File: src/rtl/memory_dma_initiator.sv
// Second bus master for the word-addressed data memory: copies or fills a block of
// aligned words, one access per cycle, with alignment/bounds rejection and abort.
module memory_dma_initiator #(
  parameter int LEN_WIDTH   = 16,
  parameter int MEMORY_SIZE = 4096
) (
  input  logic                 clk,
  input  logic                 reset,
  input  logic                 start,
  input  logic                 mode,
  input  logic [31:0]          src_addr,
  input  logic [31:0]          dst_addr,
  input  logic [LEN_WIDTH-1:0] length,
  input  logic [31:0]          fill_value,
  input  logic                 abort,
  output logic                 busy,
  output logic                 done,
  output logic                 error,
  output logic [LEN_WIDTH-1:0] words_done,
  output logic                 memory_read,
  output logic                 memory_write,
  output logic [2:0]           option,
  output logic [31:0]          address,
  output logic [31:0]          write_data,
  input  logic [31:0]          read_data,
  output logic [2:0]           dbg_state
);

  typedef enum logic [2:0] {
    S_IDLE  = 3'd0,
    S_READ  = 3'd1,
    S_WRITE = 3'd2,
    S_DONE  = 3'd3,
    S_ERR   = 3'd4
  } state_t;

  localparam logic [32:0] MEM_LIMIT = 33'(MEMORY_SIZE);

  state_t               r_state;
  logic [31:0]          r_src_ptr;
  logic [31:0]          r_dst_ptr;
  logic [LEN_WIDTH-1:0] r_remaining;
  logic                 r_mode;
  logic [31:0]          r_fill;
  logic [31:0]          r_data;
  logic [LEN_WIDTH-1:0] r_words_done;

  // End-of-block addresses are formed 33 bits wide so a huge length cannot wrap past the limit.
  logic [32:0] w_len_bytes;
  logic [32:0] w_src_end;
  logic [32:0] w_dst_end;
  logic        w_src_ok;
  logic        w_dst_ok;
  logic        w_req_ok;

  assign w_len_bytes = {{(33-LEN_WIDTH-2){1'b0}}, length, 2'b00};
  assign w_src_end   = {1'b0, src_addr} + w_len_bytes;
  assign w_dst_end   = {1'b0, dst_addr} + w_len_bytes;
  assign w_src_ok    = (src_addr[1:0] == 2'b00) && (w_src_end <= MEM_LIMIT);
  assign w_dst_ok    = (dst_addr[1:0] == 2'b00) && (w_dst_end <= MEM_LIMIT);
  assign w_req_ok    = w_dst_ok && (mode || w_src_ok);

  always_ff @(posedge clk) begin
    if (reset) begin
      r_state      <= S_IDLE;
      r_src_ptr    <= '0;
      r_dst_ptr    <= '0;
      r_remaining  <= '0;
      r_mode       <= 1'b0;
      r_fill       <= '0;
      r_data       <= '0;
      r_words_done <= '0;
    end else begin
      case (r_state)
        S_IDLE: begin
          if (start) begin
            r_src_ptr    <= src_addr;
            r_dst_ptr    <= dst_addr;
            r_remaining  <= length;
            r_mode       <= mode;
            r_fill       <= fill_value;
            r_words_done <= '0;
            if (!w_req_ok)              r_state <= S_ERR;
            else if (length == '0)      r_state <= S_DONE;
            else if (!mode)             r_state <= S_READ;
            else                        r_state <= S_WRITE;
          end
        end
        S_READ: begin
          r_data    <= read_data;
          r_src_ptr <= r_src_ptr + 32'd4;
          r_state   <= abort ? S_DONE : S_WRITE;
        end
        S_WRITE: begin
          // The write presented this cycle always commits, even when aborting.
          r_dst_ptr    <= r_dst_ptr + 32'd4;
          r_words_done <= r_words_done + 1'b1;
          r_remaining  <= r_remaining - 1'b1;
          if (abort || (r_remaining == LEN_WIDTH'(1))) r_state <= S_DONE;
          else if (r_mode)                             r_state <= S_WRITE;
          else                                         r_state <= S_READ;
        end
        S_DONE:  r_state <= S_IDLE;
        S_ERR:   r_state <= S_IDLE;
        default: r_state <= S_IDLE;
      endcase
    end
  end

  // Bus and status outputs are pure decodes of registered state and pointers.
  assign busy         = (r_state != S_IDLE);
  assign done         = (r_state == S_DONE) || (r_state == S_ERR);
  assign error        = (r_state == S_ERR);
  assign words_done   = r_words_done;
  assign memory_read  = (r_state == S_READ) || (r_state == S_WRITE);
  assign memory_write = (r_state == S_WRITE);
  assign option       = 3'b010;
  assign address      = (r_state == S_READ)  ? r_src_ptr :
                        (r_state == S_WRITE) ? r_dst_ptr : 32'd0;
  assign write_data   = (r_state != S_WRITE) ? 32'd0 :
                        (r_mode ? r_fill : r_data);
  assign dbg_state    = r_state;

endmodule

File: config.mk
export PLATFORM = ihp-sg13g2
export DESIGN_NAME = memory_dma_initiator
export DESIGN_NICKNAME = d
export VERILOG_FILES = /design/src/rtl/memory_dma_initiator.sv
export SDC_FILE = /design/constraint.sdc
export NUM_CORES = 1
export LEC_CHECK = 0
export BUFFER_PORTS_ARGS = -buffer_cell sg13g2_buf_2
export CELL_PAD_IN_SITES_DETAIL_PLACEMENT = 0
export CELL_PAD_IN_SITES_GLOBAL_PLACEMENT = 1
export CORE_MARGIN = 24
export CORE_UTILIZATION = 47
export DETAILED_ROUTE_END_ITERATION = 10
export PLACE_DENSITY = 0.86
export RECOVER_POWER = 100
export SYNTH_ARGS = -nofsm -noshare
export SYNTH_HDL_FRONTEND = slang
export SYNTH_SLANG_ARGS = --single-unit
File: constraint.sdc
create_clock -name clk -period 3.3 [get_ports clk]
set_clock_uncertainty 0.15 [all_clocks]
set_input_delay 0.165 -clock clk [delete_from_list [all_inputs] [get_ports clk]]
set_output_delay 0.165 -clock clk [all_outputs]
set_load 0.01 [all_outputs]
==> impl_metrics.tcl, run 1 <==
set metrics [dict create \
    power_density_nw_per_um2 199 \
    nWellTaps 0 \
    multi_input_area_um2 12100 \
    initialDrtViolationCount 873 \
    setup_viol 0 \
    violations "max-fanout violations" \
    final-seq-area_um2 8030 \
    ys_seq_elements 164 \
    area_growth_pct 29.2 \
    routed-via-count 13900 \
    antenna_found_initial 0 \
    grt_pass1_wl_um 96200 \
    fin_crit_sh_pct 91.0 \
    start_util_pct 48.3 \
    dieArea_um2 70200 \
    yosysMostFrequentCell "nand2_1" \
    dr.pass1.iters 5 \
    worstMarginPinSlew_ns 0.489 \
    io_buffers 236 \
    required_ns 3.38 \
    critical_path.startpoint_type "input pin" \
    synth.largest_area_cell "dfrbpq_1" \
    seq_area_frac_synth_pct 36.3 \
    syn_area_per_cell_um2 12.9 \
    synth_flop_cell "dfrbpq_1" \
    grt_overflow 0 \
    num_antenna_cells 0 \
    fmax_ghz 0.333 \
    min_period_ns 3.00 \
    avgViaCountPerCell 6.12 \
    synth_compound_area_share_pct 22.4 \
    wirelength_um 63300 \
    cts_made_buffers 49 \
    hold_ws_ns 0.0221 \
    die_h_um 265 \
    n_fill_cell 2536 \
    worst_hold_path_type "input pin to flip-flop" \
    cts_max_path_buffers 3 \
    maxCapViolations 0 \
    synthSimpleGateAreaFrac_pct 29.1 \
    core_um2 45800 \
    yosys-top-cells-area "dfrbpq_1, a21oi_1, nand2_1, o21ai_1, nor2_1" \
    cts_post_setup_buffers_inserted 0 \
    place_congestion 0.570 \
    clock-sinks 164 \
    drc 0 \
    clkLatencyLatePin_ns 0.37 \
    path_class "input pin to flip-flop" \
    grt_usage_pct 11.7 \
    status "finished, violations left" \
    synth_top_cell_area_share_pct 36.3 \
    slew_headroom_pct 80.5 \
    rsz0062_at_grt "no" \
    fin_nets 2421 \
    netlist_area_um2 22100 \
    grt_max_degree 17 \
    cts_resized 0 \
    drv_fanout 1 \
    arrival_ns 3.08 \
    wl_metal2_um 31400 \
    ant_nets 0 \
    yosysWarnings 1 \
    synth_comb_area_leader "simple AND/OR/NAND/NOR gates" \
    htreeDepth 5 \
    setup_tns_ns 0 \
    path_clk_slew_ns 0.03 \
    syn_inst 1714 \
    drv_slew 0 \
    cts_tree "done" \
    synth_xor_area_share_pct 2.82 \
    wl_per_cell_um 27.8 \
    ir_worst_vdd_uv 8560 \
    rows 56 \
    cts-root-buf "buf_8" \
    synth_mux_area_share_pct 0.738 \
    cp-end-kind "flip-flop" \
    static-leakage-power_nw 1230 \
    wl_metal4_um 2870 \
    ys_top_cells_by_count "nand2_1, a21oi_1, dfrbpq_1" \
    synth_cell_types 36 \
    grt_pass1_vias 13900 \
    metal3_wirelength_um 29000 \
    io_pins 240 \
    hold_violations 0 \
    hpwl_um 50000 \
    fp.dieW_um 265 \
    drive_gt1_share_pct 8.93 \
    crit_path_max_fanout 6 \
]
==> critical path, cell delays in order <==
cell and delay, ns:
dlygate4sd3_1 0.39, buf_2 0.13, a21o_1 0.12, a221oi_1 0.27, o21ai_1 0.27, and3_1 0.14
or3_1 0.14, or4_1 0.23, o21ai_1 0.17, nand4_1 0.30, nor4_2 0.22, a22oi_1 0.09
dlygate4sd3_1 0.41, o21ai_1 0.04
==> report_power, final <==
part	internal, mW	switching [mW]
logic	0.305	0.402
clock network	1.44	0.683
registers	2.80	0.0553
total	4.55	1.14
==> layer usage <==
metal | vias to the layer above | GRT usage [%] | part of all wire, %
Metal2 | 6468 | 28.3 | 50
Metal3 | 466 | 19.2 | 46
Metal1 | 6982 | - | -
Metal5 | - | 0 | 0.060
Metal4 | 6 | 0.0928 | 4.5
==> flip-flops by register name, indices dropped and copies added, names as in the netlist <==
signal / count
r_data: 32
r_dst_ptr: 32
r_fill: 32
r_src_ptr: 32
r_remaining: 16
words_done: 16
dbg_state: 3
r_mode: 1
==> worst paths after layout <==
| kind | from | to | slack (ns) | cells after the start |
|---|---|---|---|---|
| hold reg to reg | r_data[20] | r_data[20] | 0.14 | 2 |
| setup / recovery | dst_addr[3] | dbg_state[0] | 0.30 | 14 |
| setup reg to reg | r_dst_ptr[3] | r_dst_ptr[31] | 0.31 | 11 |
| hold / removal | src_addr[7] | r_src_ptr[7] | 0.02 | 3 |
==> area by class of cell <==
type,instances,share of cell area (%)
Multi-Input combinational cell,1291,42.5
Sequential cell,164,28.1
Timing Repair Buffer,512,18.2
Clock buffer,49,5.26
Tie cell,167,4.24
Inverter,87,1.66
Clock inverter,4,0.0762
==> stage by stage <==
stage | utilization [%] | cell area [um^2] | std cells | worst slack [ns] | total power, mW
floorplan | - | 23300 | 1879 | 1.17 | 3.27
global placement | 54.8 | 25100 | 2088 | 0.626 | 3.46
detailed placement | 54.8 | 25100 | 2088 | 0.551 | 3.47
CTS | 62.8 | 28800 | 2274 | 0.345 | 5.69
global route | 62.4 | 28600 | 2274 | 0.0499 | 5.87
finish | 62.4 | 28600 | 2274 | 0.296 | 5.69
==> layout by cell type (no fill, tap or decap), types with 43 or more instances in the layout <==
master and n:
dlygate4sd3_1 133, nand2_1 235, buf_1 231, inv_1 91
nor2_1 152, tiehi 165, nand3_1 49, o21ai_1 141
dfrbpq_1 164, and2_1 45, a21oi_1 220, nor2b_1 43
a22oi_1 73, nor3_1 60, buf_2 148
==> cells by family (layout without fill, tap and decap cells) <==
family	Yosys count	in the layout
and+or+nand+nor	741	741
AOI/OAI and AO/OA	498	498
buffers and inverters	257	652
DFF	164	164
xor gates and xnor gates	43	43
muxes	9	9
other	2	167
==> repair_timing <==
| action | 4_1_cts | 5_1_grt |
|---|---|---|
| hold buffers | 133 | 0 |
| endpoints found under the setup margin | 0 | 0 |
| endpoints found under the hold margin | 131 | 0 |
Power figures use the tool's default switching activity.
==> run 2: changes to the inputs <==
==> constraint.sdc (replaced) <==
create_clock -name clk -period 3.9 [get_ports clk]
set_clock_uncertainty 0.15 [all_clocks]
set_input_delay 0.195 -clock clk [delete_from_list [all_inputs] [get_ports clk]]
set_output_delay 0.195 -clock clk [all_outputs]
set_load 0.01 [all_outputs]
==> run 2 against run 1 <==
  * The run still ends with max-fanout violations unresolved
  * Sequential share of layout area up 0.14 points
  * Wire length up 0.24%
  * Sequential power down 15%
  * Clock-buffer cell count unchanged
  * Setup slack better by 0.50 ns
  * Critical path depth down 3
==> impl_metrics.tcl, run 2 (synthesized netlist as in run 1, its figures left out) <==
set metrics [dict create \
    fin_nets 2411 \
    p_int_mw 3.85 \
    path_class "flip-flop to flip-flop" \
    maxCapViolations 0 \
    fp.dieW_um 265 \
    setup_tns_ns 0 \
    min_period_ns 3.10 \
    cts_resized 0 \
    area_growth_pct 28.6 \
    stdcell_count 2264 \
    mostFrequentLayoutCell "nand2_1" \
    dr.pass1.iters 5 \
    cp-end-kind "flip-flop" \
    cts-root-buf "buf_8" \
    critPathMaxStageDelay_ns 0.34 \
    dp_cells 2085 \
    static-leakage-power_nw 1240 \
    initialDrtViolationCount 949 \
    critical_path.startpoint_type "flip-flop" \
    rows 56 \
    worst_hold_path_type "input pin to flip-flop" \
    violations "max-fanout violations" \
    hold_violations 0 \
    power_density_nw_per_um2 170 \
    cts_max_path_buffers 3 \
    crit_chain "and3_1 > nand4_1 > nor3_1 > nand3_1 > nor3_1 > nor2b_1 > and4_1 > nand4_1 > o21ai_1 > nand3b_1 > a21oi_1" \
    htreeDepth 5 \
    hold_ws_ns 0.0153 \
    final_cell_mix "nand2_1, buf_1, a21oi_1" \
    swShare_pct 20.4 \
    place_congestion 0.573 \
    clock-sinks 164 \
    post-route-util_pct 62.1 \
    die_h_um 265 \
    crit_path_max_fanout 7 \
    arrival_ns 3.19 \
    grt_overflow 0 \
    hpwl_um 49800 \
    grt_pass1_vias 13800 \
    path_clk_slew_ns 0.03 \
    routed-via-count 13900 \
    power_frac_comb_pct 12.3 \
    io_buffers 236 \
    core_um2 45800 \
    slowest_stage "nor3_1" \
    slew_headroom_pct 80.2 \
    cts_made_buffers 49 \
    sequentialPowerShare_pct 50.0 \
    drc 0 \
    fmax_ghz 0.323 \
    nWellTaps 0 \
    n_fill_cell 2509 \
    cts_tree "done" \
    status "finished, violations left" \
    start_util_pct 48.3 \
    setup_viol 0 \
    final-seq-area_um2 8030 \
    grt_pass1_wl_um 95800 \
    drv_slew 0 \
    netSwitchingPower_mw 0.989 \
    required_ns 3.99 \
    avgViaCountPerCell 6.16 \
    worstMarginPinSlew_ns 0.496 \
    drive_gt1_share_pct 8.92 \
    fin_crit_sh_pct 79.5 \
    grt_max_degree 17 \
    power_mw 4.84 \
    clkLatencyLatePin_ns 0.38 \
    dieArea_um2 70200 \
    grt_usage_pct 11.7 \
    ir_worst_vdd_uv 4760 \
    drv_fanout 1 \
    antenna_found_initial 0 \
    io_pins 240 \
    rsz0062_at_grt "no" \
    pwr-share-clk_pct 37.7 \
    wl_per_cell_um 28.0 \
    num_antenna_cells 0 \
    ant_nets 0 \
    multi_input_area_um2 12100 \
    wirelength_um 63500 \
]
[run 2: cell count changes in the layout (fill, tap and decap cells not counted)]
cell,before,now
dlygate4sd3_1,133,126
buf_2,148,147
buf_1,231,229
[run 2: cell type report]
class                   instances  share of cell area, %
multi-input cells            1291                   42.7
flip-flops and latches        164                   28.3
repair buffers                502                   17.8
clock buffers                  49                   5.29
tie cells                     167                   4.26
inverters                      87                   1.67
clock inverters                 4                 0.0766
[run 2: metrics by stage]
step | worst slack [ns] | instance area [um^2]
final | 0.800 | 28400
after global routing | 0.440 | 28400
after CTS | 1.16 | 28600
after detailed placement | 1.18 | 25100
after global placement | 1.21 | 25100
after floorplan | 1.76 | 23300
[run 2: critical path, delay by kind of cell, from the launching register on]
| kind | cells | cell delay [ns] |
|---|---|---|
| and+or+nand+nor | 9 | 2.34 |
| AOI/OAI and AO/OA | 2 | 0.24 |
| DFF | 1 | 0.22 |
[run 2: timing repair]
| action | in CTS | in global routing |
|---|---|---|
| setup buffers | 0 | 0 |
| endpoints found under the setup margin | 0 | 0 |
| hold buffers | 126 | 0 |
| hold endpoints to repair | 128 | 0 |
[run 2: power by group through the flow]
stage / clock (mW) / sequential [mW] / combinational (mW)
3_5_place_dp: 0 / 2.44 / 0.499
4_1_cts: 1.82 / 2.42 / 0.582
3_3_place_gp: 0 / 2.43 / 0.494
2_1_floorplan: 0 / 2.42 / 0.352
6_report: 1.82 / 2.42 / 0.594
5_1_grt: 1.91 / 2.42 / 0.653
[run 2: path summary, 6_finish.rpt]
path	startpoint	end	slack, ns	depth (start not counted)
worst max register to register	r_dst_ptr[3]	r_dst_ptr[31]	0.80	11
worst min-delay path	start	dbg_state[1]	0.02	5
worst max-delay path	r_dst_ptr[3]	r_dst_ptr[31]	0.80	11
worst min register to register	r_data[20]	r_data[20]	0.14	2
[run 2: metal layers]
layer	vias to the layer above	GRT usage, %	wire length [um]
Metal2	6531	28.5	31200
Metal1	6965	-	-
Metal4	10	0.285	3080
Metal3	440	19.0	29100
Metal5	-	0	20
==> run 3: changes to the inputs <==
--- a/config.mk
+++ b/config.mk
@@ -5,13 +5,14 @@
 export SDC_FILE = /design/constraint.sdc
 export NUM_CORES = 1
 export LEC_CHECK = 0
+export ABC_AREA = 1
 export BUFFER_PORTS_ARGS = -buffer_cell sg13g2_buf_2
 export CELL_PAD_IN_SITES_DETAIL_PLACEMENT = 0
 export CELL_PAD_IN_SITES_GLOBAL_PLACEMENT = 1
 export CORE_MARGIN = 24
-export CORE_UTILIZATION = 47
+export CORE_UTILIZATION = 43
 export DETAILED_ROUTE_END_ITERATION = 10
-export PLACE_DENSITY = 0.86
+export PLACE_DENSITY = 0.81
 export RECOVER_POWER = 100
 export SYNTH_ARGS = -nofsm -noshare
 export SYNTH_HDL_FRONTEND = slang
==> constraint.sdc (replaced) <==
create_clock -name clk -period 3.2 [get_ports clk]
set_clock_uncertainty 0.15 [all_clocks]
set_input_delay 0.16 -clock clk [delete_from_list [all_inputs] [get_ports clk]]
set_output_delay 0.16 -clock clk [all_outputs]
set_load 0.01 [all_outputs]
==> run 3 against run 2 <==
  * The flow still finishes with violations (max-fanout violations)
  * Sequential share of layout area is 0.56 points higher
  * Setup slack worse by 0.60 ns
  * Critical endpoint is now r_src_ptr[30]
  * Largest power group unchanged
  * Fmax is 3.4% higher
  * Highest routed layer unchanged
  * Global-route usage shrank 1.4 points
  * Combinational power is 8.9% higher
==> impl_metrics.tcl, run 3 <==
set metrics [dict create \
    status "finished, violations left" \
    violations "max-fanout violations" \
    avgViaCountPerCell 5.47 \
    syn_area_per_cell_um2 12.2 \
    fin_nets 2466 \
    nWellTaps 0 \
    core_um2 47400 \
    yosys-top-cells-area "dfrbpq_1, nand2_1, a21oi_1, o21ai_1, nor2_1" \
    hpwl_um 45400 \
    crit_path_max_fanout 5 \
    antenna_found_initial 0 \
    arrival_ns 3.10 \
    slowest_stage "nand4_1" \
    rows 57 \
    mostFrequentLayoutCell "nand2_1" \
    synthSimpleGateAreaFrac_pct 26.3 \
    initialDrtViolationCount 725 \
    grt_pass1_vias 12900 \
    die_h_um 268 \
    cts_tree "done" \
    syn_inst 1701 \
    seq_area_frac_synth_pct 38.6 \
    maxCapViolations 0 \
    worst_hold_path_type "input pin to flip-flop" \
    static-leakage-power_nw 1360 \
    whs_endpoint "r_src_ptr[24]" \
    synth_top_cell_area_share_pct 38.6 \
    grt_usage_pct 10.3 \
    place_congestion 0.572 \
    fp.dieW_um 268 \
    final_cell_mix "nand2_1, inv_1, a21oi_1" \
    critPathBufInv 2 \
    drive_gt1_share_pct 9.70 \
    hold_ws_ns 0.0344 \
    worstMarginPinSlew_ns 0.430 \
    fmax_ghz 0.334 \
    worstReg2RegEnd "r_src_ptr[30]" \
    wl_per_cell_um 24.7 \
    drv_slew 0 \
    synth_flop_cell "dfrbpq_1" \
    power_mw 5.80 \
    path_clk_slew_ns 0.03 \
    yosysMostFrequentCell "nand2_1" \
    area_growth_pct 34.0 \
    synth_mux_area_share_pct 0 \
    required_ns 3.30 \
    synth_compound_area_share_pct 21.5 \
    setup_viol 0 \
    netlist_area_um2 20800 \
    dr.pass1.iters 5 \
    ys_seq_elements 164 \
    min_from "src_addr[24]" \
    synth_comb_area_leader "simple AND/OR/NAND/NOR gates" \
    wirelength_um 57200 \
    drv_fanout 1 \
    ir_worst_vdd_uv 3660 \
    rsz0062_at_grt "yes" \
    power_density_nw_per_um2 208 \
    min_period_ns 3.00 \
    path_class "flip-flop to flip-flop" \
    io_buffers 236 \
    ys_top_cells_by_count "nand2_1, inv_1, a21oi_1" \
    grt_overflow 0 \
    fin_crit_sh_pct 93.6 \
    clkLatencyLatePin_ns 0.37 \
    ant_nets 0 \
    synth_xor_area_share_pct 2.72 \
    synth_cell_types 38 \
    r2r-start "r_src_ptr[2]" \
    hold_depth 5 \
    n_fill_cell 2742 \
    critical_path.startpoint_type "flip-flop" \
    r2r_cells 20 \
    cp_top_family "simple AND/OR/NAND/NOR gates" \
    crit_chain "nand3_1 > nor3_2 > nand3_1 > nor2_2 > nand2_2 > nor2_2 > nand3_1 > nor2_2 > nand3_1 > nor2_2 > nand2_2 > inv_4 > nand4_1 > nand3b_1 > nor3_1 > nand4_1 > buf_1 > o21ai_1 > and2_1 > a21oi_1" \
    io_pins 240 \
    grt_pass1_wl_um 86600 \
    htreeDepth 5 \
    start_util_pct 43.9 \
    cp-end-kind "flip-flop" \
    slew_headroom_pct 82.9 \
    cts-root-buf "buf_8" \
    r2r_slack_ns 0.20 \
    clock-sinks 164 \
    cts_made_buffers 49 \
    hold_violations 0 \
    cts_max_path_buffers 3 \
    yosysWarnings 1 \
    drc 0 \
    dieArea_um2 71800 \
    num_antenna_cells 0 \
    grt_max_degree 17 \
    critPathMaxStageDelay_ns 0.28 \
    synth.largest_area_cell "dfrbpq_1" \
    routed-via-count 12700 \
]
-- run 3: cell count changes in the layout (fill, tap and decap cells not counted), moves of 17 or more --
cell,change
nor3_1,-35
nand4_1,-18
and2_1,-39
o21ai_1,+27
nand3_1,+17
inv_1,+171
a22oi_1,-32
nor2_1,+44
buf_1,-27
nor2b_1,-29
nand2_1,+40
dlygate4sd3_1,+19
a21o_1,-17
-- run 3: logic make-up after synthesis --
kind of cell,after synthesis
compound gates,462
xor+xnor,39
buf+inv,356
flops,164
other cells,2
simple gates,678
-- run 3: timing repair --
item                                    in CTS  in global routing
hold buffers                               145                  0
setup buffers                                0                  5
endpoints found under the hold margin      147                  0
endpoints found under the setup margin       0                  6
gates resized for setup                      0                  2
-- run 3: worst max-delay path by stage --
stage                       from             to  slack (ns)  depth (start not counted)
floorplan           r_src_ptr[2]  r_src_ptr[28]        0.68                         22
global placement       length[0]   dbg_state[1]        0.32                         25
detailed placement     length[0]   dbg_state[1]        0.24                         25
CTS                 r_src_ptr[2]  r_src_ptr[28]        0.26                         22
global route        r_src_ptr[2]  r_src_ptr[31]       -0.05                         22
finish              r_src_ptr[2]  r_src_ptr[30]        0.20                         20
-- run 3: area by class of cell --
cell class	instances	area (um^2)	share of cell area (%)
Clock buffer	49	1500	5.39
Timing Repair Buffer	495	5180	18.6
Multi-Input combinational cell	1179	10500	37.7
Clock inverter	4	21.8	0.0781
Sequential cell	164	8030	28.8
Tie cell	167	1210	4.35
Inverter	261	1430	5.14
-- run 3: where the power goes --
| part | switching, mW | internal, mW | total [mW] |
|---|---|---|---|
| logic | 0.358 | 0.288 | 0.647 |
| registers | 0.0496 | 2.89 | 2.94 |
| clock network | 0.729 | 1.49 | 2.22 |
-- run 3: routing by layer --
metal   routed length [um]  part of all wire, %  vias to the layer above  GRT usage [%]
Metal1                   -                    -                     6740              -
Metal2               28700                   50                     5669           24.0
Metal3               27000                   47                      276           17.6
Metal4                1590                  2.8                        2          0.161
Metal5                   1               0.0017                        -              0
-- run 3: stage by stage --
step | worst slack (ns) | setup TNS [ns] | util (%) | instances | cell area [um^2]
2_1_floorplan | 0.680 | 0 | - | 1866 | 22000
3_3_place_gp | 0.321 | 0 | 50.9 | 2116 | 24100
3_5_place_dp | 0.240 | 0 | 50.9 | 2116 | 24100
4_1_cts | 0.258 | 0 | 59.1 | 2314 | 28000
5_1_grt | -0.0470 | -0.129 | 58.9 | 2319 | 27900
6_report | 0.204 | 0 | 58.9 | 2319 | 27900
-- run 3: worst register-to-register path, stage delays in order, from the launching register on --
cell      delay [ns]
dfrbpq_1        0.22
nand3_1         0.15
nor3_2          0.16
nand3_1         0.20
nor2_2          0.12
nand2_2         0.08
nor2_2          0.09
nand3_1         0.17
nor2_2          0.11
nand3_1         0.14
nor2_2          0.10
nand2_2         0.09
inv_4           0.04
nand4_1         0.11
nand3b_1        0.17
nor3_1          0.14
nand4_1         0.28
buf_1           0.13
o21ai_1         0.09
and2_1          0.11
a21oi_1         0.05
